**src/rtl/state_replayer.sv**
```systemverilog
// Replays the 512-byte sniffer snapshot as an ordered stream of CPU register commands.
// Optional APU register replay is built only when STATE_REPLAYER_APU_EN is defined.
module state_replayer #(
    parameter logic [8:0]  OAM_BASE   = 9'h000,
`ifdef STATE_REPLAYER_APU_EN
    parameter logic [8:0]  APU_BASE   = 9'h100,
`endif
    parameter logic [8:0]  PPU_BASE   = 9'h118,
    parameter int unsigned GAP_CYCLES = 0
) (
    input  logic        clk,
    input  logic        reset_n,
    input  logic        start,
    input  logic        abort,
    output logic        busy,
    output logic        done,
    output logic [8:0]  rd_addr,
    input  logic [7:0]  rd_data,
    output logic        cmd_valid,
    input  logic        cmd_ready,
    output logic [15:0] cmd_addr,
    output logic [7:0]  cmd_data,
    output logic        cmd_rw
);

`ifdef STATE_REPLAYER_APU_EN
    localparam logic [8:0] LAST_IDX = 9'd284;
`else
    localparam logic [8:0] LAST_IDX = 9'd262;
`endif

    typedef enum logic [2:0] {S_IDLE, S_FETCH, S_LATCH, S_OFFER, S_GAP} state_t;

    typedef struct packed {
        logic        fetch;
        logic        rw;
        logic [15:0] addr;
        logic [8:0]  saddr;
    } step_t;

    // Maps a sequence index to its CPU address and, for fetched commands, the snapshot byte.
    function automatic step_t decode(input logic [8:0] idx);
        step_t s;
        s = '0;
        if (idx == 9'd0 || idx == 9'd260) begin
            s.rw   = 1'b1;
            s.addr = 16'h2002;
        end else if (idx == 9'd1) begin
            s.addr = 16'h2003;
        end else if (idx <= 9'd257) begin
            s.fetch = 1'b1;
            s.addr  = 16'h2004;
            s.saddr = OAM_BASE + {1'b0, 8'(idx - 9'd2)};
        end else if (idx == 9'd258) begin
            s.fetch = 1'b1;
            s.addr  = 16'h2000;
            s.saddr = PPU_BASE;
        end else if (idx == 9'd259) begin
            s.fetch = 1'b1;
            s.addr  = 16'h2001;
            s.saddr = PPU_BASE + 9'd3;
        end else if (idx == 9'd261) begin
            s.fetch = 1'b1;
            s.addr  = 16'h2005;
            s.saddr = PPU_BASE + 9'd1;
        end else if (idx == 9'd262) begin
            s.fetch = 1'b1;
            s.addr  = 16'h2005;
            s.saddr = PPU_BASE + 9'd2;
        end
`ifdef STATE_REPLAYER_APU_EN
        else if (idx <= 9'd282) begin
            s.fetch = 1'b1;
            s.addr  = 16'h4000 + {11'd0, 5'(idx - 9'd263)};
            s.saddr = APU_BASE + {4'd0, 5'(idx - 9'd263)};
        end else if (idx == 9'd283) begin
            s.fetch = 1'b1;
            s.addr  = 16'h4015;
            s.saddr = APU_BASE + 9'd21;
        end else if (idx == 9'd284) begin
            s.fetch = 1'b1;
            s.addr  = 16'h4017;
            s.saddr = APU_BASE + 9'd23;
        end
`endif
        return s;
    endfunction

    state_t     r_state;
    logic [8:0] r_idx;
    logic [7:0] r_gap;

    logic [8:0] w_load_idx;
    step_t      w_ld;
    logic       w_load;

    assign w_load_idx = (r_state == S_IDLE) ? 9'd0 : r_idx + 9'd1;
    assign w_ld       = decode(w_load_idx);
    assign w_load     = (r_state == S_IDLE && start)
                     || (r_state == S_OFFER && cmd_ready && r_idx != LAST_IDX && GAP_CYCLES == 0)
                     || (r_state == S_GAP && r_gap == 8'd0);

    always_ff @(posedge clk) begin
        if (!reset_n) begin
            r_state   <= S_IDLE;
            r_idx     <= '0;
            r_gap     <= '0;
            busy      <= 1'b0;
            done      <= 1'b0;
            rd_addr   <= '0;
            cmd_valid <= 1'b0;
            cmd_addr  <= '0;
            cmd_data  <= '0;
            cmd_rw    <= 1'b0;
        end else begin
            done <= 1'b0;
            case (r_state)
                S_IDLE:  ;
                S_FETCH: r_state <= S_LATCH;
                S_LATCH: begin
                    cmd_data  <= rd_data;
                    cmd_valid <= 1'b1;
                    r_state   <= S_OFFER;
                end
                S_OFFER: begin
                    if (cmd_ready) begin
                        cmd_valid <= 1'b0;
                        if (r_idx == LAST_IDX) begin
                            done    <= 1'b1;
                            busy    <= 1'b0;
                            r_state <= S_IDLE;
                        end else if (GAP_CYCLES != 0) begin
                            r_gap   <= 8'(GAP_CYCLES - 1);
                            r_state <= S_GAP;
                        end
                    end
                end
                S_GAP:   if (r_gap != 8'd0) r_gap <= r_gap - 8'd1;
                default: r_state <= S_IDLE;
            endcase

            // Address/rw are loaded while cmd_valid is low, so a fetched command only adds data later.
            if (w_load) begin
                r_idx    <= w_load_idx;
                busy     <= 1'b1;
                cmd_addr <= w_ld.addr;
                cmd_rw   <= w_ld.rw;
                if (w_ld.fetch) begin
                    rd_addr <= w_ld.saddr;
                    r_state <= S_FETCH;
                end else begin
                    cmd_data  <= 8'h00;
                    cmd_valid <= 1'b1;
                    r_state   <= S_OFFER;
                end
            end

            if (busy && abort) begin
                r_state   <= S_IDLE;
                busy      <= 1'b0;
                done      <= 1'b0;
                cmd_valid <= 1'b0;
            end
        end
    end

endmodule

```
**config.mk**
```make
export PLATFORM = asap7
export DESIGN_NAME = state_replayer
export DESIGN_NICKNAME = d
export VERILOG_FILES = /design/src/rtl/state_replayer.sv
export SDC_FILE = /design/constraint.sdc
export NUM_CORES = 1
export LEC_CHECK = 0
export BUFFER_PORTS_ARGS = -buffer_cell BUFx4_ASAP7_75t_R
export CAP_MARGIN = 30
export CORE_MARGIN = 1
export CORE_UTILIZATION = 30
export CORNER = TC
export DETAILED_ROUTE_END_ITERATION = 10
export PLACE_DENSITY = 0.54
export SETUP_SLACK_MARGIN = 15.0
export SLEW_MARGIN = 30
export SYNTH_ARGS = -nofsm -noshare
export SYNTH_HDL_FRONTEND = slang
export SYNTH_SLANG_ARGS = --single-unit
```
**constraint.sdc**
```tcl
# times in ps, capacitances in fF
create_clock -name clk -period 320 [get_ports clk]
set_input_delay 16 -clock clk [delete_from_list [all_inputs] [get_ports clk]]
set_output_delay 16 -clock clk [all_outputs]
set_load 1 [all_outputs]
```
==> results.json, run 1 <==
{
  "dp.cells": 405,
  "path_max_fanout": 7,
  "timing.final.ws_setup_ps": -15.21,
  "dpl.hpwl_um": 540.9,
  "syn-cell-area_um2": 31.92,
  "drv_slew": 0,
  "dieHeight_um": 12.31,
  "die-area_um2": 151.6,
  "gr-total-overflow": 0,
  "dr_wl_m4_um": 38,
  "clock-sinks": 36,
  "tightest_slew_ps": 77.15,
  "grt.m3_usage": 0.1074,
  "busiest_layer": "M2",
  "globalRoutem4Util": 0.01640,
  "synth_cell_types": 35,
  "cts_tree": "done",
  "vias": 2580,
  "ant_nets": 0,
  "dr.pass1.iters": 3,
  "wl_m3_um": 324,
  "nNetsFinal": 377,
  "finClkSkew_ps": 4.267,
  "io_buffers": 37,
  "async_flop_share": 0,
  "fmax_mhz": 2983,
  "leakage_nw": 49.42,
  "grt_pass1_vias": 2405,
  "numCtsBuffers": 5,
  "area_growth_pct": 37.87,
  "n_antenna_cell": 0,
  "remaining_drc_errors": 0,
  "stdcell_count": 439,
  "status": "complete, but fails checks",
  "path_class": "reg2reg",
  "num_rows": 37,
  "powerDensity_nw_per_um2": 11340,
  "fill_cells": 535,
  "netlist_top_cells_area": "DFFHQNx1 33%, OA21x2 7.0%, AO21x1 5.8%",
  "drive_above_1_share": 0.5233,
  "violations": "setup timing",
  "start_kind": "register",
  "clk_latency_ps": 54,
  "crit_chain": "BUFx3 > BUFx6f > BUFx4f > OR3x1 > AND4x1 > AOI21x1 > OA31x2 > AND3x4 > OA21x2 > OA31x2",
  "slew_headroom": 0.7589,
  "cts.htree.levels": 2,
  "io_pins": 50,
  "rrSetupSlack_ps": -15,
  "grt_pass1_wl_mm": 1.154,
  "gp_congestion": 0.5523,
  "rsz0062_at_grt": "true",
  "yosys.area.top_type": "DFFHQNx1",
  "max_stage_delay_ps": 61,
  "drt-initial-drc-count": 32,
  "max_cap_violations": 0,
  "cts.clk_slew.worst_paths_ps": 37,
  "utilization": 0.4293,
  "synth_flop_cell": "DFFHQNx1",
  "chipWidth_um": 12.31,
  "cp_common_cell": "OA31x2",
  "critPathCaptureType": "register",
  "synth.avg_cell_area_um2": 0.1195,
  "cts-root-buf": "BUFx2",
  "grt_max_degree": 25,
  "period_minus_slack_ps": 335.2,
  "hold_path.class": "in2reg",
  "m2Wirelength_um": 328,
  "viasPerCell": 5.877,
  "synth_warnings": 1,
  "ys_top_cells_by_count": "36 x DFFHQNx1, 34 x INVx1, 23 x BUFx2",
  "multi_input_area_um2": 18.21,
  "hold_violations": 0,
  "synthesis.instances": 267,
  "arrival_ps": 379,
  "ir_worst_vdd_mv": 3.621,
  "ys_ff_latch": 36,
  "yosysTopAreaCellShare": 0.3289,
  "initial_core_util": 0.3114,
  "cp.required_ps": 363,
  "register_area_um2": 10.50,
  "wl_per_cell_um": 1.645,
  "routed_wirelength_um": 722,
  "worst-path-buf-inv": 3,
  "core_um2": 102.5,
  "cpMaxStageDelayCell": "DFFHQNx1",
  "yosysMostFrequentCell": "DFFHQNx1",
  "grtUsageTotal": 0.05853,
  "fin_crit_sh": 1.048,
  "cts_max_path_buffers": 2,
  "setup_viol": 18,
  "crit_family": "compound AO/OA/AOI/OAI gates",
  "yosysSeqAreaShare": 0.3289,
  "grt.m2_usage": 0.1427
}
## cell usage in the layout (no fill, tap or decap), types with 6 or more instances in the layout
master | netlist | routed
AOI21x1 | 6 | 6
INVx1 | 34 | 34
NAND2x1 | 10 | 9
BUFx4 | 0 | 37
OR3x1 | 7 | 7
AO21x1 | 21 | 21
BUFx3 | 1 | 52
AND4x1 | 11 | 11
AND2x2 | 19 | 17
BUFx2 | 23 | 15
BUFx6f | 3 | 6
OA211x2 | 13 | 13
DFFHQNx1 | 36 | 36
OA21x2 | 22 | 22
NOR2x1 | 13 | 10
TIELOx1 | 1 | 12
AND3x1 | 10 | 10
## routing by layer
layer	up-vias	part of all wire
M3	105	0.45
M4	38	0.053
M5	0	0.043
M1	1085	-
M2	1352	0.45
M6	0	0
M7	-	0
## per-stage QoR
step	instance area, um^2	hold WS, ps	power (W)	setup TNS, ps	setup WS [ps]
after floorplan	32.70	34.72	0.0003139	-309.4	-25.59
after global placement	40.36	59.04	0.0003776	-247.6	-22.03
after detailed placement	40.36	59.24	0.0003782	-322.1	-26.11
after CTS	43.17	1.429	0.0004931	-229.6	-16.12
after global routing	44.00	1.794	0.0005154	-384.0	-24.78
final	44.00	1.363	0.0004989	-177.5	-15.21
## registers in the layout, indices dropped and copies added (netlist names)
signal and count:
busy 1, cmd_addr 4, cmd_data 8, cmd_rw 1
cmd_valid 1, done 1, r_idx 9, r_state 2
rd_addr 9
## area by class of cell
class	count	share of cell area
Clock inverter	1	0.001657
Inverter	34	0.03380
Timing Repair Buffer	106	0.2283
Tap cell	74	0.04904
Clock buffer	7	0.02286
Multi-Input combinational cell	169	0.4139
Sequential cell	36	0.2386
Tie cell	12	0.01193
## where the power goes
group	leakage, nW	total [W]	switching, W	internal, W
Sequential	7.99	0.000174	0.00000782	0.000166
Clock	1.44	0.000110	0.0000493	0.0000612
Combinational	40.0	0.000215	0.0000967	0.000118
Total	49.4	0.000499	0.000154	0.000345
## path summary, 6_finish.rpt
path	start	end	depth (start not counted)
worst max register to register	r_idx[0]	rd_addr[0]	10
worst min register to register	cmd_addr[1]	cmd_addr[1]	1
worst min-delay path	reset_n	cmd_rw	2
worst max-delay path	r_idx[0]	rd_addr[0]	10
## kinds of logic (layout without fill, tap and decap cells)
kind of cell / Yosys count / in the layout / share of synthesized area
DFF: 36 / 36 / 0.3289
buffers and inverters: 61 / 148 / 0.1156
AOI/OAI and AO/OA: 76 / 76 / 0.2640
xor gates and xnor gates: 6 / 6 / 0.03015
and+or+nand+nor: 87 / 87 / 0.2599
other: 1 / 12 / 0.001370
## repair_timing
item / 4_1_cts / 5_1_grt
setup buffers: 10 / 5
pin swaps: 9 / 7
gates resized for setup: 4 / 6
endpoints found under the setup margin: 29 / 24
endpoints found under the hold margin: 12 / 0
hold buffers: 9 / 0
gates cloned: 1 / 1
Power figures use the tool's default switching activity.
==> run 2: changes to the inputs <==
--- a/config.mk
+++ b/config.mk
@@ -11,6 +11,8 @@
 export CORE_UTILIZATION = 30
 export CORNER = TC
 export DETAILED_ROUTE_END_ITERATION = 10
+export GPL_TIMING_DRIVEN = 1
+export MAX_ROUTING_LAYER = M5
 export PLACE_DENSITY = 0.54
 export SETUP_SLACK_MARGIN = 15.0
 export SLEW_MARGIN = 30
==> results.json, run 2 (synthesis gave the netlist of run 1 again) <==
{
  "status": "complete, but fails checks",
  "violations": "setup timing",
  "grt_max_degree": 25,
  "r2r_end": "rd_addr[7]",
  "final_common_cell": "BUFx3",
  "initial_core_util": 0.3114,
  "period_minus_slack_ps": 328.7,
  "crit_chain": "OR4x1 > BUFx6f > BUFx12f > OR2x2 > AO31x2 > OA31x2 > AND3x4 > BUFx3 > NOR2x1 > OA21x2",
  "finClkSkew_ps": 4.805,
  "clockPowerShare": 0.219,
  "whs_ps": 1.797,
  "stdcell_count": 439,
  "cp-startpoint": "r_idx[1]",
  "gr-total-overflow": 0,
  "fin_crit_sh": 1.027,
  "timing.final.ws_setup_ps": -8.660,
  "rrSetupSlack_ps": -9,
  "hold_end": "cmd_rw",
  "cts-root-buf": "BUFx2",
  "core_um2": 102.5,
  "hold_start": "reset_n",
  "n_antenna_cell": 0,
  "combPwrFrac": 0.434,
  "chipWidth_um": 12.31,
  "p_sw_frac": 0.3048,
  "grt_pass1_vias": 2473,
  "io_pins": 50,
  "nNetsFinal": 377,
  "slew_headroom": 0.7612,
  "cp.required_ps": 363,
  "grt_pass1_wl_mm": 1.129,
  "clock-sinks": 36,
  "p_sw_w": 0.0001517,
  "utilization": 0.4341,
  "max_stage_delay_ps": 63,
  "dpl.hpwl_um": 533.9,
  "viasPerCell": 5.861,
  "setup_viol": 15,
  "whs_path_depth": 2,
  "hold_violations": 0,
  "drv_slew": 0,
  "cts_tree": "done",
  "routed_wirelength_um": 714,
  "cts.htree.levels": 2,
  "wl_per_cell_um": 1.626,
  "grtUsageTotal": 0.07436,
  "cts_max_path_buffers": 2,
  "rsz0062_at_grt": "true",
  "critPathCaptureType": "register",
  "leakage_nw": 50.83,
  "r2r_cells": 10,
  "clk_latency_ps": 54,
  "cpMaxStageDelayCell": "DFFHQNx1",
  "path_max_fanout": 7,
  "layout_common_cells": "48 x BUFx3, 37 x BUFx4, 35 x DFFHQNx1",
  "seq_power_share": 0.348,
  "vias": 2573,
  "numCtsBuffers": 5,
  "dp.cells": 404,
  "ant_nets": 0,
  "power.total_w": 0.0004976,
  "drive_above_1_share": 0.5315,
  "hold_path.class": "in2reg",
  "remaining_drc_errors": 0,
  "tightest_slew_ps": 76.42,
  "fmax_mhz": 3043,
  "stdcell_area_um2": 44.50,
  "r2r-start": "r_idx[1]",
  "p_int_w": 0.0003459,
  "dieHeight_um": 12.31,
  "reg.largest.list": "r_idx: 9 flops, rd_addr: 9 flops, cmd_data: 8 flops",
  "drt-initial-drc-count": 44,
  "die-area_um2": 151.6,
  "powerDensity_nw_per_um2": 11180,
  "io_buffers": 37,
  "dr.pass1.iters": 4,
  "max_cap_violations": 0,
  "placed_area_um2": 40.33,
  "ir_worst_vdd_mv": 3.512,
  "area_growth_pct": 39.42,
  "cts.clk_slew.worst_paths_ps": 36,
  "gp_congestion": 0.6267,
  "num_rows": 37,
  "arrival_ps": 372,
  "path_class": "reg2reg",
  "start_kind": "register"
}
[run 2: worst max path at each step]
stage | slack (ps) | endpoint | cells past startpoint
floorplan | -26 | rd_addr[0] | 9
finish | -9 | rd_addr[7] | 10
global route | -18 | rd_addr[0] | 9
CTS | -13 | rd_addr[0] | 8
global placement | -22 | rd_addr[0] | 7
detailed placement | -29 | rd_addr[0] | 7
[run 2: stage by stage]
stage	setup WS (ps)	TNS, ps
3_5_place_dp	-28.87	-371.8
4_1_cts	-13.02	-137.7
6_report	-8.660	-82.09
3_3_place_gp	-22.09	-245.7
5_1_grt	-17.78	-247.5
2_1_floorplan	-25.59	-309.4
[run 2: final cells by class]
| cell class | instances | area, um^2 |
|---|---|---|
| clock buffers | 7 | 1.006 |
| fillers | 543 | 58.00 |
| tie cells | 12 | 0.5249 |
| repair buffers | 106 | 10.42 |
| well taps | 74 | 2.158 |
| flip-flops and latches | 36 | 10.51 |
| clock inverters | 1 | 0.07290 |
| multi-input cells | 169 | 18.31 |
| inverters | 34 | 1.487 |
[run 2: layer usage]
| metal | wire [um] | up-vias | part of all wire | track usage |
|---|---|---|---|---|
| M1 | - | 1084 | - | - |
| M2 | 308 | 1352 | 0.43 | 0.1302 |
| M6 | 0 | 0 | 0 | - |
| M5 | 31 | 0 | 0.043 | 0.02050 |
| M7 | 0 | - | 0 | - |
| M4 | 40 | 36 | 0.056 | 0.01719 |
| M3 | 334 | 101 | 0.47 | 0.1110 |
[run 2: repair_timing]
action / CTS / global route
setup buffers: 14 / 3
setup endpoints to repair: 31 / 25
pin swaps: 11 / 13
hold buffers: 9 / 0
hold endpoints to repair: 12 / 0
gates resized for setup: 10 / 7
gates cloned: 1 / 0
[run 2: power by group through the flow]
| stage | Clock, W | Sequential, W | Combinational, W |
|---|---|---|---|
| finish | 0.000109 | 0.000173 | 0.000216 |
| global route | 0.000115 | 0.000174 | 0.000225 |
| CTS | 0.000111 | 0.000173 | 0.000211 |
| detailed placement | 0 | 0.000180 | 0.000198 |
| global placement | 0 | 0.000180 | 0.000198 |
| floorplan | 0 | 0.000180 | 0.000133 |
[run 2: worst max-delay path: cells and delay by family, from the launching register on]
| kind | cells | cell delay, ps |
|---|---|---|
| buffers and inverters | 3 | 63 |
| and+or+nand+nor | 4 | 113 |
| AOI/OAI and AO/OA | 3 | 76 |
| DFF | 1 | 63 |
